### config.mk
export PLATFORM = asap7
export DESIGN_NAME = lcd_ctrl
export DESIGN_NICKNAME = d
export VERILOG_FILES = /design/src/rtl/lcd_ctrl.sv
export SDC_FILE = /design/constraint.sdc
export NUM_CORES = 1
export LEC_CHECK = 0
export BUFFER_PORTS_ARGS = -buffer_cell BUFx4_ASAP7_75t_R
export CORE_ASPECT_RATIO = 0.9
export CORE_MARGIN = 2
export CORE_UTILIZATION = 28
export CORNER = TC
export CTS_CLUSTER_SIZE = 14
export DETAILED_ROUTE_END_ITERATION = 7
export PLACE_DENSITY_LB_ADDON = 0.2
export SETUP_SLACK_MARGIN = 50.0
export SLEW_MARGIN = 20
export SYNTH_ARGS = -nofsm -noshare
export SYNTH_HDL_FRONTEND = slang
export SYNTH_SLANG_ARGS = --single-unit
### constraint.sdc
# times in ps, capacitances in fF
create_clock -name i_clk -period 497 [get_ports i_clk]
set_clock_uncertainty 5 [all_clocks]
set_input_delay 49.7 -clock i_clk [delete_from_list [all_inputs] [get_ports i_clk]]
set_output_delay 49.7 -clock i_clk [all_outputs]
set_load 2 [all_outputs]
### src/rtl/lcd_ctrl.sv
// rtl/lcd_ctrl.sv - HD44780 character LCD sequencer with power-on init and byte write handshake
module lcd_ctrl #(
  parameter int unsigned T_PWRUP = 750000,
  parameter int unsigned T_SETUP = 4,
  parameter int unsigned T_EN    = 12,
  parameter int unsigned T_HOLD  = 4,
  parameter int unsigned T_CMD   = 2500,
  parameter int unsigned T_CLR   = 82000
) (
  input  logic        i_clk,
  input  logic        i_rst_n,
  input  logic        i_req,
  input  logic        i_rs,
  input  logic [7:0]  i_data,
  output logic        o_ready,
  output logic        o_init_done,
  output logic [31:0] o_lcd
);

  localparam int unsigned T_MAX_A = (T_PWRUP > T_CLR) ? T_PWRUP : T_CLR;
  localparam int unsigned T_MAX   = (T_MAX_A > T_CMD) ? T_MAX_A : T_CMD;
  localparam int unsigned CW      = $clog2(T_MAX + 1);

  typedef enum logic [2:0] {
    S_PWRUP,
    S_SETUP,
    S_EN_HI,
    S_HOLD,
    S_WAIT,
    S_IDLE
  } state_t;

  state_t        state, state_nx;
  logic [CW-1:0] cnt, cnt_nx;
  logic [2:0]    idx, idx_nx;
  logic          rs, rs_nx;
  logic [7:0]    data, data_nx;
  logic          done, done_nx;
  logic          on;
  logic          slow_cmd;

  function automatic logic [7:0] init_byte(input logic [2:0] i);
    case (i)
      3'd0, 3'd1, 3'd2: init_byte = 8'h38;
      3'd3:             init_byte = 8'h0C;
      3'd4:             init_byte = 8'h01;
      3'd5:             init_byte = 8'h06;
      default:          init_byte = 8'h00;
    endcase
  endfunction

  // Clear and home need the long execution wait; everything else uses T_CMD.
  assign slow_cmd = !rs && (data == 8'h01 || data == 8'h02 || data == 8'h03);

  always_comb begin
    state_nx = state;
    cnt_nx   = cnt;
    idx_nx   = idx;
    rs_nx    = rs;
    data_nx  = data;
    done_nx  = done;
    case (state)
      S_PWRUP: begin
        if (cnt == '0) begin
          state_nx = S_SETUP;
          cnt_nx   = CW'(T_SETUP - 1);
          idx_nx   = 3'd0;
          rs_nx    = 1'b0;
          data_nx  = init_byte(3'd0);
        end else begin
          cnt_nx = cnt - CW'(1);
        end
      end
      S_SETUP: begin
        if (cnt == '0) begin
          state_nx = S_EN_HI;
          cnt_nx   = CW'(T_EN - 1);
        end else begin
          cnt_nx = cnt - CW'(1);
        end
      end
      S_EN_HI: begin
        if (cnt == '0) begin
          state_nx = S_HOLD;
          cnt_nx   = CW'(T_HOLD - 1);
        end else begin
          cnt_nx = cnt - CW'(1);
        end
      end
      S_HOLD: begin
        if (cnt == '0) begin
          state_nx = S_WAIT;
          cnt_nx   = slow_cmd ? CW'(T_CLR - 1) : CW'(T_CMD - 1);
        end else begin
          cnt_nx = cnt - CW'(1);
        end
      end
      S_WAIT: begin
        if (cnt == '0) begin
          if (!done && idx != 3'd5) begin
            state_nx = S_SETUP;
            cnt_nx   = CW'(T_SETUP - 1);
            idx_nx   = idx + 3'd1;
            rs_nx    = 1'b0;
            data_nx  = init_byte(idx + 3'd1);
          end else begin
            state_nx = S_IDLE;
            done_nx  = 1'b1;
          end
        end else begin
          cnt_nx = cnt - CW'(1);
        end
      end
      S_IDLE: begin
        if (i_req) begin
          state_nx = S_SETUP;
          cnt_nx   = CW'(T_SETUP - 1);
          rs_nx    = i_rs;
          data_nx  = i_data;
        end
      end
      default: begin
        state_nx = S_PWRUP;
        cnt_nx   = CW'(T_PWRUP);
      end
    endcase
  end

  // Loading T_PWRUP (not T_PWRUP-1) makes the first SETUP start exactly T_PWRUP edges after release.
  always_ff @(posedge i_clk) begin
    if (!i_rst_n) begin
      state <= S_PWRUP;
      cnt   <= CW'(T_PWRUP);
      idx   <= 3'd0;
      rs    <= 1'b0;
      data  <= 8'h00;
      done  <= 1'b0;
      on    <= 1'b0;
    end else begin
      state <= state_nx;
      cnt   <= cnt_nx;
      idx   <= idx_nx;
      rs    <= rs_nx;
      data  <= data_nx;
      done  <= done_nx;
      on    <= 1'b1;
    end
  end

  assign o_ready     = (state == S_IDLE);
  assign o_init_done = done;
  assign o_lcd       = {on, 20'h00000, (state == S_EN_HI), rs, 1'b0, data};

endmodule

### asap7_excerpts/config.mk
# Some lines of asap7/config.mk
# The design's config.mk overrides what is set with ?=.
export DONT_USE_CELLS          = *x1p*_ASAP7* *xp*_ASAP7*
export DONT_USE_CELLS          += SDF* ICG*
export IO_PLACER_H             ?= M4
export IO_PLACER_V             ?= M5
export PLACE_DENSITY ?= 0.60
export MIN_ROUTING_LAYER       ?= M2
export MIN_CLK_ROUTING_LAYER   ?= M4
export MAX_ROUTING_LAYER       ?= M7
### asap7_excerpts/tech.lef
# Some lines of asap7/lef/asap7_tech_1x_201209.lef
LAYER M1
  TYPE ROUTING ;
  DIRECTION VERTICAL ;
  PITCH 0.036 ;
  WIDTH 0.018 ;
END M1
LAYER M2
  TYPE ROUTING ;
  DIRECTION HORIZONTAL ;
  WIDTH 0.018 ;
  PITCH 0.045 0.036 ;
END M2
LAYER M3
  TYPE ROUTING ;
  DIRECTION VERTICAL ;
  PITCH 0.036 ;
  WIDTH 0.018 ;
END M3
LAYER M4
  TYPE ROUTING ;
  DIRECTION HORIZONTAL ;
  PITCH 0.048 ;
  WIDTH 0.024 ;
END M4
LAYER M5
  TYPE ROUTING ;
  DIRECTION VERTICAL ;
  PITCH 0.048 ;
  WIDTH 0.024 ;
END M5
LAYER M6
  TYPE ROUTING ;
  DIRECTION HORIZONTAL ;
  PITCH 0.064 ;
  WIDTH 0.032 ;
END M6
LAYER M7
  TYPE ROUTING ;
  DIRECTION VERTICAL ;
  PITCH 0.064 ;
  WIDTH 0.032 ;
  TYPE ROUTING ;
  DIRECTION VERTICAL ;
END M7
# Some lines of asap7/lef/asap7sc7p5t_28_R_1x_220121a.lef
SITE asap7sc7p5t
  CLASS CORE ;
  SIZE 0.054 BY 0.270 ;
END asap7sc7p5t
### asap7_excerpts/setRC.tcl
# Some lines of asap7/setRC.tcl
# kohm/um and fF/um, for estimates until the routed wires are extracted.
set_layer_rc -layer M2 -resistance 4.62311E-02 -capacitance 1.84542E-01
set_layer_rc -layer M3 -resistance 3.63251E-02 -capacitance 1.53955E-01
set_layer_rc -layer M4 -resistance 2.03083E-02 -capacitance 1.89434E-01
set_layer_rc -layer M5 -resistance 1.93005E-02 -capacitance 1.71593E-01
set_layer_rc -layer M6 -resistance 1.18619E-02 -capacitance 1.76146E-01
set_layer_rc -layer M7 -resistance 1.25311E-02 -capacitance 1.47030E-01
set_wire_rc -signal -resistance 3.23151E-02 -capacitance 1.73323E-01
set_wire_rc -clock -resistance 5.13971E-02 -capacitance 1.44549E-01
### asap7_excerpts/cells.lib
/* Parts of the Liberty data used for synthesis and timing (excerpt, values as in the source). It
   holds, for a selection of cell families, the type with the most total area after synthesis of the
   first run. Some cells of the worst setup path after layout of the first run are included. Some of
   that path's arcs have their delay table, in full. Units and nominal conditions, the same in each
   file, are given once. Everything else is left out. */
/* asap7/lib/NLDM/asap7sc7p5t_AO_RVT_TT_nldm_211120.lib.gz */
library (asap7sc7p5t_AO_RVT_TT_nldm_211120) {
  delay_model : table_lookup;
  capacitive_load_unit (1,ff);
  leakage_power_unit : "1pW";
  time_unit : "1ps";
  voltage_unit : "1V";
  nom_temperature : 25;
  nom_voltage : 0.7;
  operating_conditions (PVT_0P7V_25C) {
    process : 1;
    temperature : 25;
    voltage : 0.7;
  }
  cell (AO21x1_ASAP7_75t_R) {
    area : 0.08748;
    leakage_power () {
      value : 121.333;
    }
    pin (Y) {
      direction : output;
      function : "(A1 * A2) + (B)";
    }
    pin (A1) {
      direction : input;
      capacitance : 0.556025;
      rise_capacitance : 0.556025;
      fall_capacitance : 0.547479;
    }
    pin (A2) {
      direction : input;
      capacitance : 0.57002;
      rise_capacitance : 0.57002;
      fall_capacitance : 0.56961;
    }
    pin (B) {
      direction : input;
      capacitance : 0.570737;
      rise_capacitance : 0.56451;
      fall_capacitance : 0.570737;
    }
  }
}
/* asap7/lib/NLDM/asap7sc7p5t_INVBUF_RVT_TT_nldm_220122.lib.gz */
library (asap7sc7p5t_INVBUF_RVT_TT_nldm_211120) {
  lu_table_template (delay_template_7x7_x1) {
    variable_1 : input_net_transition;
    variable_2 : total_output_net_capacitance;
  }
  cell (BUFx2_ASAP7_75t_R) {
    area : 0.0729;
    leakage_power () {
      value : 136.426;
    }
    pin (Y) {
      direction : output;
      function : "A";
    }
    pin (A) {
      direction : input;
      capacitance : 0.534279;
      rise_capacitance : 0.534279;
      fall_capacitance : 0.53423;
    }
  }
  cell (INVx1_ASAP7_75t_R) {
    area : 0.04374;
    pin (Y) {
      direction : output;
      function : "!A";
      timing () {
        related_pin : "A";
        timing_sense : negative_unate;
        timing_type : combinational;
        cell_rise (delay_template_7x7_x1) {
          index_1 ("5, 10, 20, 40, 80, 160, 320");
          index_2 ("0.72, 1.44, 2.88, 5.76, 11.52, 23.04, 46.08");
          values ( \
            "6.90715, 9.84125, 15.5755, 26.9756, 49.6911, 95.0852, 185.841", \
            "8.69936, 11.6159, 17.3129, 28.738, 51.4415, 96.774, 187.526", \
            "11.5932, 15.2686, 21.1646, 32.4575, 55.0418, 100.506, 191.151", \
            "15.6899, 20.6986, 28.2361, 39.9619, 62.513, 107.798, 198.791", \
            "21.0838, 28.1233, 38.7407, 54.3196, 77.9532, 123.03, 213.516", \
            "28.5652, 38.3047, 53.061, 74.7708, 106.1, 154.007, 243.749", \
            "38.8422, 52.0426, 72.259, 102.852, 146.785, 210.057, 305.864" \
          );
        }
      }
    }
    pin (A) {
      direction : input;
      capacitance : 0.619928;
      rise_capacitance : 0.619928;
      fall_capacitance : 0.619647;
    }
  }
}
/* asap7/lib/NLDM/asap7sc7p5t_SEQ_RVT_TT_nldm_220123.lib */
library (asap7sc7p5t_SEQ_RVT_TT_nldm_220123) {
  lu_table_template (delay_template_7x7) {
    variable_1 : input_net_transition;
    variable_2 : total_output_net_capacitance;
  }
  cell (DFFHQNx1_ASAP7_75t_R) {
    area : 0.2916;
    leakage_power () {
      value : 229.737;
    }
    pin (QN) {
      direction : output;
      function : "IQN";
      timing () {
        related_pin : "CLK";
        timing_sense : non_unate;
        timing_type : rising_edge;
        cell_rise (delay_template_7x7) {
          index_1 ("5, 10, 20, 40, 80, 160, 320");
          index_2 ("0.72, 1.44, 2.88, 5.76, 11.52, 23.04, 46.08");
          values ( \
            "46.8856, 51.7585, 59.6949, 73.0025, 96.6372, 142.289, 233.065", \
            "48.6113, 53.4897, 61.4278, 74.7336, 98.3684, 144.016, 234.801", \
            "51.8696, 56.7494, 64.6866, 77.9935, 101.628, 147.28, 238.056", \
            "57.2704, 62.1524, 70.0953, 83.3979, 107.046, 152.682, 243.462", \
            "64.7174, 69.5804, 77.5282, 90.8352, 114.478, 160.117, 250.894", \
            "74.8327, 79.7006, 87.6505, 100.964, 124.6, 170.263, 261.046", \
            "88.0252, 92.9301, 100.866, 114.184, 137.832, 183.475, 274.383" \
          );
        }
      }
    }
    pin (CLK) {
      direction : input;
      capacitance : 0.474736;
      rise_capacitance : 0.474467;
      fall_capacitance : 0.474736;
    }
    pin (D) {
      direction : input;
      capacitance : 0.558822;
      rise_capacitance : 0.558822;
      fall_capacitance : 0.555706;
    }
    ff (IQN,IQNN) {
      clocked_on : "CLK";
      next_state : "!D";
    }
  }
}
/* asap7/lib/NLDM/asap7sc7p5t_SIMPLE_RVT_TT_nldm_211120.lib.gz */
library (asap7sc7p5t_SIMPLE_RVT_TT_nldm_211120) {
  cell (AND3x1_ASAP7_75t_R) {
    area : 0.08748;
    leakage_power () {
      value : 100.76;
    }
    pin (Y) {
      direction : output;
      function : "(A * B * C)";
    }
    pin (A) {
      direction : input;
      capacitance : 0.589755;
      rise_capacitance : 0.589102;
      fall_capacitance : 0.589755;
    }
    pin (B) {
      direction : input;
      capacitance : 0.553015;
      rise_capacitance : 0.553015;
      fall_capacitance : 0.541101;
    }
    pin (C) {
      direction : input;
      capacitance : 0.55229;
      rise_capacitance : 0.55229;
      fall_capacitance : 0.539277;
    }
  }
}
# Word level (Yosys, flattened, before mapping)
# Cells that the tools add are included.
[classes]
n_mux = 32
eq_ne = 22
bitwise_logic = 1
n_addsub = 2
reduce_logical = 18
[ops]
columns = ["cell", "n"]
rows = [
  ["$mux 20", 6],
  ["$pmux 20 s5", 1],
  ["$mux 8", 4],
  ["$mux 3", 10],
  ["$pmux 6 s4", 1],
  ["$pmux 8 s3", 1],
  ["$logic_not 20->1", 1],
  ["$sub 20x1->20 const B", 1],
  ["$pmux 3 s6", 1],
  ["$mux 17", 1],
  ["$eq 8x2->1 const B", 2],
  ["$eq 3x2->1 const B", 4],
  ["$eq 3x3->1 const B", 4],
  ["$ne 2x2->1 const B", 6],
  ["$eq 8x1->1 const B", 1],
  ["$eq 3x1->1 const B", 2],
  ["$logic_not 3->1", 2],
  ["$ne 3x3->1 const B", 2],
  ["$pmux 3 s2", 1],
  ["$reduce_and 6->1", 1],
  ["$mux 1", 5],
  ["$reduce_and 5->1", 1],
  ["$reduce_and 4->1", 1],
  ["$add 3x1->3 const B", 1],
  ["other kinds (12)", 15],
]
[totals]
out_inout_bits = 34
wordCells = 82
inputBits = 12
ff_bits = 37

# Depth between registers and ports, before layout
# Gate-level depths: netlist of the first run.
[depth]
word_depth = 7
mapped_depth = 8
depth_no_buf = 6

# Least setup slack after synthesis of the first run
# Ideal clock, no wire load.
[synth_timing]
path_type = "reg-to-reg"
startpoint = "register cnt[8]"
endpoint = "register data[6]"
period_less_slack_ps = 302.2
path_buffers = 1
required_ps = 474.5
arrival_ps = 279.7
stages_incl_launch_ff = 7
path_slack_ps = 194.8
cell_sequence = "DFFHQNx1 -> AND4x2 -> AND5x2 -> AO22x2 -> BUFx6f -> AND5x1 -> AO21x2"
[synth_between]
elab_chain_cells = 3
word_cells_on_any_way = 4
[synth_lines]
columns = ["element", "line", "rtl"]
rows = [
  ["start: declaration", "34", "logic [CW-1:0] cnt, cnt_nx;"],
  ["start signal: assignment", "133", "cnt <= CW'(T_PWRUP);"],
  ["start signal: assignment", "141", "cnt <= cnt_nx;"],
  ["$logic_not 20->1 *", "64, 99", ""],
  ["$ne 2x2->1 (no line)", "--", ""],
  ["$reduce_and 5->1 (no line) *", "--", ""],
  ["end signal: assignment", "144", "data <= data_nx;"],
  ["end: declaration", "37", "logic [7:0] data, data_nx;"],
]
# Mark *: on every way between the ends. The rest lies on a longest branch, timed or not.
# A chain may end at the register's enable or synchronous reset.

# Worst setup path in the final report of the first run
[layout_timing]
startpoint = "register state[1]"
endpoint = "output port o_ready"
[layout_between]
elab_chain_cells = 1
[layout_lines]
columns = ["element", "line", "rtl"]
rows = [
  ["start: declaration", "33", "state_t state, state_nx;"],
  ["start signal: assignment", "140", "state <= state_nx;"],
  ["$eq 3x3->1", "150", "assign o_ready = (state == S_IDLE);"],
  ["end: declaration", "15", "output logic o_ready,"],
]
# No other way between the ends.

# Cells and area after synthesis of the first run, for the excerpt's cell types
[synth_cells_by_type]
columns = ["lib_cell", "n", "total_area_um2"]
rows = [
  ["DFFHQNx1", 37, 10.789],
  ["BUFx2", 33, 2.406],
  ["AO21x1", 22, 1.925],
  ["AND3x1", 21, 1.837],
  ["INVx1", 29, 1.268],
  ["types not in the excerpt (35)", 157, 18.079],
  ["total", 299, 36.304],
]

# Worst setup path after layout of the first run, arc by arc
# With extracted wires. A load is pins plus wire; the timer also models wire resistance, so a delay can differ from the table's value at that load.
[layout_launch]
path_type = "reg-to-output"
launch_clock_arrival_ps = 57.1
[layout_arcs]
columns = ["lib_cell", "pins", "edge_in_out", "wire_delay_in_ps", "input_slew_ps", "fanout", "output_load_fF", "arc_delay_ps", "t_out_ps"]
rows = [
  ["DFFHQNx1", "CLK -> QN", "rise -> rise", 0.0, 23.9, 8, 7.78, 86.7, 143.8],
  ["INVx1", "A -> Y", "rise -> fall", 1.4, 80.7, 4, 2.45, 30.4, 175.6],
  ["OR3x1", "B -> Y", "fall -> fall", 0.1, 35.3, 4, 4.43, 49.3, 225.0],
  ["INVx1", "A -> Y", "fall -> rise", 0.4, 39.2, 13, 11.02, 59.8, 285.1],
  ["BUFx4", "A -> Y", "rise -> rise", 0.5, 104.7, 1, 2.24, 48.9, 334.5],
]
[layout_capture]
arrival_ps = 334.8
required_ps = 442.3
path_slack_ps = 107.5

==> out/qor.csv, run 1 <==
metric,value,unit
dp_hpwl,631,microns
postLayoutCellArea,39.2,sq um
arrival,335,ps
power_per_cell_area,4340,nW/um^2
crit_type,register to output port,
post-cts-setup-buffers,0,
peakVddDrop,0.000996,V
io_buffers,24,
sw_frac_of_total,26.4,%
cp_cell_sequence,INVx1 > OR3x1 > INVx1 > BUFx4,
final_nets,320,
ys_warn_count,1,
cpPeakStageDelay,87,ps
seqPwrFrac,55.5,%
io_pins,46,
wl,851,microns
yosysSeqAreaShare,29.7,%
initial_core_util,28.9,%
cap_violations,0,
synthCells,299,
ys_types,40,
layout_commonest_cell,DFFHQNx1,
cts_tree,built,
drc,0,
clock-sinks,37,
core_region_area,126,sq um
grt_pass1_vias,2453,
power.leakage,37.3,nW
drtIter0Drc,56,
antennaDiodeCount,0,
worstPathRequired,442,ps
fin_crit,389,ps
cpMaxStageDelayCell,DFFHQNx1,
rsz0062_at_grt,false,
p_int,0.125,mW
postCtsHoldBufs,0,
power_frac_comb,11.8,%
grt_max_degree,31,
final-hold-violation-count,0,
status,finished clean,
setup_viol,0,
path_clk_slew,24,ps
clock.fmax,2570,MHz
dr.pass1.iters,4,
slew_viol_final,0,
ctsResizeCount,0,
r2r_setup_slack,130,ps
htree_levels,2,
maxSlewHeadroom,54.7,%
syn2layout_area_growth,8.03,%
die_w,16.0,microns
final_cell_mix,"DFFHQNx1 (37), INVx1 (29), BUFx4 (29), AO21x1 (22)",
worst-path-max-fanout,13,
via_per_inst,6.80,
cp-end-kind,output port,
crit_top_cell,INVx1,
cts_made_buffers,5,
routed-via-count,2631,
die_y,14.8,microns
root_buffer,BUFx4,
worst_pin_slew,145,ps
antenna_left,0,
switchingPower,0.0449,mW
hold_path.class,primary input to register,
die_area,237,sq um
syn_avg_cell_area,0.121,sq um
finalCritPeriodShare,78.4,%
dpl-instance-area,38.4,sq um
clk_latency,58,ps
cts_buffer_depth,2,
place_congestion,0.536,
rows,39,
syn_area,36.3,sq um
drive_above_1_share,31.1,%
grt-ovfl-total,0,
crit_path_start_kind,register,
tns,0,ps
grt_pass1_wl,1.31,mm
track_usage,4.32,%
ys_ff_latch,37,
wl_per_cell,2.20,microns
p_clk_share,32.7,%
[metal layers]
layer	vias up	track usage (%)	wire [microns]
M7	-	0	0
M2	1426	10.3	379
M1	1039	-	-
M4	38	1.21	46
M6	0	0	0
M5	0	1.49	41
M3	128	8.02	383
[layout make-up]
cell class / instances / area [sq um]
clock buffer: 7 / 0.700
inverter: 29 / 1.27
timing repair buffer: 24 / 2.45
sequential: 37 / 10.8
fill: 633 / 86.4
multi-input combinational: 190 / 20.7
tie: 21 / 0.919
clock inverter: 1 / 0.0729
tap: 78 / 2.27
[worst max-delay path: cells and delay by family (launching register included)]
kind	cells	cell delay [ps]
AND/OR/NAND/NOR	1	49
flip-flops	1	87
buffers and inverters	3	139
[sequential cells by signal (all words and copies together) (netlist names)]
name	count
cnt	20
data	8
idx	3
state	3
o_init_done	1
on	1
rs	1
[power by group through the flow]
| stage | sequential (mW) | clock [mW] | combinational [mW] |
|---|---|---|---|
| after floorplan | 0.0973 | 0 | 0.0198 |
| after global placement | 0.0982 | 0 | 0.0199 |
| after detailed placement | 0.0982 | 0 | 0.0199 |
| after CTS | 0.0945 | 0.0572 | 0.0199 |
| after global routing | 0.0948 | 0.0602 | 0.0212 |
| final | 0.0945 | 0.0558 | 0.0201 |
[kinds of logic after synthesis]
| kind of cell | Yosys count | share of synthesized area [%] |
|---|---|---|
| flops | 37 | 29.7 |
| compound gates | 82 | 25.6 |
| xor+xnor | 6 | 2.65 |
| buf+inv | 71 | 13.0 |
| other cells | 1 | 0.120 |
| simple gates | 102 | 28.9 |
[synth_stat cells]
cell       n  area (sq um)
OA211x2   14          1.63
BUFx2     33          2.41
XNOR2x2    3         0.481
AOI221x1   1         0.204
AO21x2     3         0.306
AO21x1    22          1.92
OR2x2      4         0.350
AND3x2     2         0.204
OA221x2    1         0.233
AND4x2     6         0.700
NOR2x1     8         0.700
OAI21x1   12          1.40
DFFHQNx1  37          10.8
INVx1     29          1.27
AO22x2     1         0.146
NAND3x2    1         0.292
TIELOx1    1        0.0437
AND5x1     4         0.467
XOR2x2     3         0.481
NAND2x2    2         0.292
OR5x1      1         0.117
AND5x2     2         0.583
AND2x2    13          1.14
BUFx3      4         0.350
AOI21x1   10          1.17
AO22x1     1         0.131
NAND2x1   12          1.05
NOR3x1     2         0.321
AO211x2    1         0.233
OR4x1      5         0.510
NAND3x1    1         0.160
AOI211x1   1         0.175
AO32x1     3         0.350
BUFx6f     4         0.583
AND4x1    13          1.33
OR3x1      5         0.437
AND3x1    21          1.84
AO221x1    4         0.583
OA21x2     8         0.816
BUFx4f     1         0.117
[worst paths after layout]
kind	from	end	cells after the start
max	state[1]	o_ready	4
min	i_rst_n	on	1
max reg2reg	state[1]	data[7]	6
min reg2reg	cnt[19]	cnt[19]	1
[metrics by stage]
stage,util (%),std cells,hold slack [ps],worst slack [ps],power [mW]
2_1_floorplan,-,319,34.1,195,0.117
3_3_place_gp,30.6,379,47.3,127,0.118
3_5_place_dp,30.6,379,47.3,125,0.118
4_1_cts,31.2,387,12.1,106,0.172
5_1_grt,31.2,387,10.9,90.6,0.176
6_report,31.2,387,12.4,108,0.170
Note: power is estimated with default switching activity, not from simulation.
==> run 2, diff against run 1 <==
- clock period: 497 -> 344 ps (I/O delays scaled with it)
==> out/qor.csv, run 2 (synthesized netlist as in run 1, its figures left out) <==
metric,value,unit
hold_path_end,on,
grt_pass1_vias,2584,
worstReg2RegEnd,cnt[10],
rsz0062_at_grt,true,
final_cell_mix,"BUFx3 (44), DFFHQNx1 (36), BUFx4 (29), INVx1 (28), AO21x1 (22)",
largest_register_ffs,20,
cts_made_buffers,5,
dp_hpwl,670,microns
root_buffer,BUFx4,
cap_violations,0,
maxSlewHeadroom,79.2,%
cp-end-kind,output port,
wl,896,microns
grt_max_degree,31,
whs,14.8,ps
fill_cells,607,
hold_path.class,primary input to register,
arrival,255,ps
track_usage,4.44,%
worst-path-max-fanout,10,
io_buffers,24,
dpl-instance-area,40.5,sq um
worst_pin_slew,66.7,ps
path_clk_slew,22,ps
place_congestion,0.567,
via_per_inst,6.61,
slew_viol_final,0,
dr.pass1.iters,4,
crit_type,register to output port,
grt-ovfl-total,0,
setup_viol,0,
r2r_start,cnt[4],
htree_levels,2,
reg.largest.list,"cnt x20, data x8",
drc,0,
cts_tree,built,
finalCritPeriodShare,85.6,%
clk_latency,57,ps
die_w,16.0,microns
stdcell_count,437,
fin_crit,294,ps
die_y,14.8,microns
rows,39,
worstPathRequired,305,ps
clock-sinks,37,
cts_buffer_depth,2,
regMostFlops,cnt,
final_nets,370,
peakVddDrop,0.00138,V
status,finished clean,
core_region_area,126,sq um
layout_commonest_cell,BUFx3,
drive_above_1_share,42.1,%
crit_path_start_kind,register,
antenna_left,0,
tns,0,ps
io_pins,46,
dpl.cell_count,402,
power.leakage,47.8,nW
final-hold-violation-count,0,
antennaDiodeCount,0,
power_per_cell_area,5700,nW/um^2
startpoint,state[0],
routed-via-count,2887,
syn2layout_area_growth,20.9,%
drtIter0Drc,79,
die_area,237,sq um
reg2regPathDepth,5,
whs_path_depth,2,
wl_per_cell,2.05,microns
grt_pass1_wl,1.35,mm
clock.fmax,3400,MHz
hp-start,i_rst_n,
r2r_setup_slack,54,ps
initial_core_util,28.9,%
postLayoutCellArea,43.9,sq um
[run 2: timing repair]
item,4_1_cts,5_1_grt
pin swaps,4,5
hold buffers,1,0
cloned,0,1
setup endpoints to repair,26,19
resized for setup,7,1
setup buffers,17,8
endpoints found under the hold margin,1,0
[run 2: worst max-delay path, cell delays in order, from the launching register on]
cell and delay (ps):
DFFHQNx1 59, BUFx6f 27, OR3x2 39, INVx2 14
BUFx4f 27, BUFx4 30
[run 2: worst max path at each step]
stage | end | slack (ps) | cells past startpoint
global placement | cnt[18] | 24 | 6
finish | o_ready | 50 | 5
CTS | o_ready | 49 | 5
floorplan | cnt[10] | 43 | 5
detailed placement | cnt[10] | 18 | 6
global route | o_ready | 42 | 5
[run 2: cell type report]
type	count	area, sq um	share of cell area (%)
clock buffers	8	0.729	1.66
repair buffers	74	7.00	15.9
multi-input cells	190	20.9	47.6
flip-flops and latches	37	10.8	24.6
well taps	78	2.27	5.18
inverters	29	1.28	2.92
tie cells	21	0.919	2.09
[run 2: metrics by stage]
stage	setup WS, ps	utilization (%)	total power, mW
2_1_floorplan	42.5	-	0.169
3_3_place_gp	23.7	32.2	0.174
3_5_place_dp	18.4	32.2	0.174
4_1_cts	49.3	34.3	0.251
5_1_grt	41.9	34.9	0.258
6_report	49.6	34.9	0.250
[run 2: power breakdown]
group          switching (mW)  internal, mW  leakage, nW
combinational          0.0192        0.0194         38.8
clock                  0.0429        0.0349        0.801
sequential            0.00242         0.131         8.13
[run 2: metal layers]
layer | share of wire (%) | routed length (microns) | GRT usage (%) | vias to the layer above
M3 | 45 | 404 | 8.37 | 166
M1 | - | - | - | 1139
M7 | 0 | 0 | 0 | -
M2 | 43 | 385 | 10.4 | 1538
M4 | 6.6 | 59 | 1.29 | 44
M6 | 0 | 0 | 0 | 0
M5 | 5.1 | 46 | 1.52 | 0
==> run 3, diff against run 2 <==
- CORE_UTILIZATION: 28 -> 35
==> out/qor.csv, run 3 (synthesized netlist as in run 1, its figures left out) <==
metric,value,unit
final_cell_mix,"BUFx3 (41), DFFHQNx1 (37), BUFx4 (29), INVx1 (28), AO21x1 (22)",
hold_path_end,on,
hold_path.class,primary input to register,
via_per_inst,6.63,
syn2layout_area_growth,19.2,%
initial_core_util,36.1,%
rsz0062_at_grt,true,
power.leakage,46.5,nW
finalCritPeriodShare,85.8,%
routed-via-count,2806,
layout_commonest_cell,BUFx3,
cp-end-kind,register,
tns,0,ps
r2r_start,cnt[1],
die_area,201,sq um
path_clk_slew,22,ps
fill_cells,535,
maxSlewHeadroom,79.9,%
final_nets,365,
rows,35,
crit_path_start_kind,register,
dp_hpwl,644,microns
wl_m2,369,microns
finalPower,0.247,mW
antennaDiodeCount,0,
setup_viol,0,
cap_violations,0,
worst-path-max-fanout,7,
track_usage,5.05,%
seq_area,10.8,sq um
io_pins,46,
hp-start,i_rst_n,
worst_pin_slew,64.3,ps
grt_pass1_wl,1.31,mm
root_buffer,BUFx4,
cts_buffer_depth,2,
final-hold-violation-count,0,
place_congestion,0.571,
drc,0,
power_per_cell_area,5720,nW/um^2
clock.fmax,3390,MHz
peakVddDrop,0.00246,V
dr.pass1.iters,4,
clk_latency,55,ps
die_y,13.7,microns
multi_input_area,21.2,sq um
wl_per_cell,1.99,microns
wl_m4,67,microns
regMostFlops,cnt,
clock-sinks,37,
die_w,14.7,microns
grt_max_degree,31,
wl,841,microns
htree_levels,2,
largest_register_ffs,20,
antenna_left,0,
slew_viol_final,0,
grt_pass1_vias,2587,
grt-ovfl-total,0,
cts_tree,built,
io_buffers,24,
fin_crit,295,ps
worstReg2RegEnd,rs,
cts_made_buffers,5,
status,finished clean,
drtIter0Drc,125,
reg2regPathDepth,6,
reg.largest.list,"cnt x20, data x8",
core_region_area,101,sq um
arrival,335,ps
drive_above_1_share,40.5,%
dr_wl_m3,366,microns
worstPathRequired,383,ps
crit_type,register to register,
r2r_setup_slack,49,ps
whs_path_depth,2,
==> run 3: cell count changes in the layout (fill, tap and decap cells not counted) <==
cell	previous run	this run
DFFHQNx1	36	37
BUFx3	44	41
DFFHQNx2	1	0
AND2x2	13	12
AND2x4	0	1
AND3x4	0	1
AND3x2	2	1
BUFx4f	1	2
AO22x1	1	2
BUFx2	5	2
BUFx6f	3	1
==> run 3: worst max-delay path by stage <==
stage / startpoint / endpoint / slack, ps
6_report: cnt[1] / rs / 49
5_1_grt: cnt[2] / data[7] / 44
4_1_cts: cnt[14] / cnt[10] / 48
3_5_place_dp: cnt[3] / rs / 9
3_3_place_gp: cnt[3] / data[6] / 14
2_1_floorplan: cnt[1] / cnt[10] / 43
==> run 3: timing repair <==
item | 4_1_cts | 5_1_grt
endpoints found under the setup margin | 27 | 20
setup buffers | 15 | 3
hold buffers | 1 | 0
hold endpoints to repair | 1 | 0
resized for setup | 2 | 4
gates cloned | 1 | 0
pin swaps | 9 | 3
==> run 3: critical path, cell delays in order (launching register included) <==
cell and delay (ps):
DFFHQNx1 59, AND5x2 47, AND5x2 57, BUFx6f 26, AO22x2 30, AND5x1 40, AO21x2 18
==> run 3: area by class of cell <==
type	instances	area share [%]
Clock buffer	7	1.62
Inverter	29	2.96
Multi-Input combinational cell	191	48.9
Sequential cell	37	24.9
Tap cell	70	4.72
Tie cell	21	2.12
Timing Repair Buffer	68	14.7
==> run 3: through the flow <==
step	setup WS, ps	area (sq um)	utilization, %	hold slack [ps]	std cells
after floorplan	42.5	37.3	-	18.8	319
after global placement	14.2	40.5	40.2	48.1	396
after detailed placement	9.24	40.5	40.2	47.6	396
after CTS	48.0	42.8	42.6	21.5	420
after global routing	44.1	43.3	43.0	21.0	423
final	48.9	43.3	43.0	22.6	423
==> run 3: report_power, final <==
group	switching [mW]	internal [mW]
logic	0.0194	0.0194
clock network	0.0407	0.0345
registers	0.00219	0.131
total	0.0622	0.185
==> run 3: layer usage <==
layer	GRT usage (%)	part of all wire, %
M3	9.23	44
M7	0	0
M4	1.52	8.0
M6	0	0
M2	12.4	44
M5	1.45	4.4
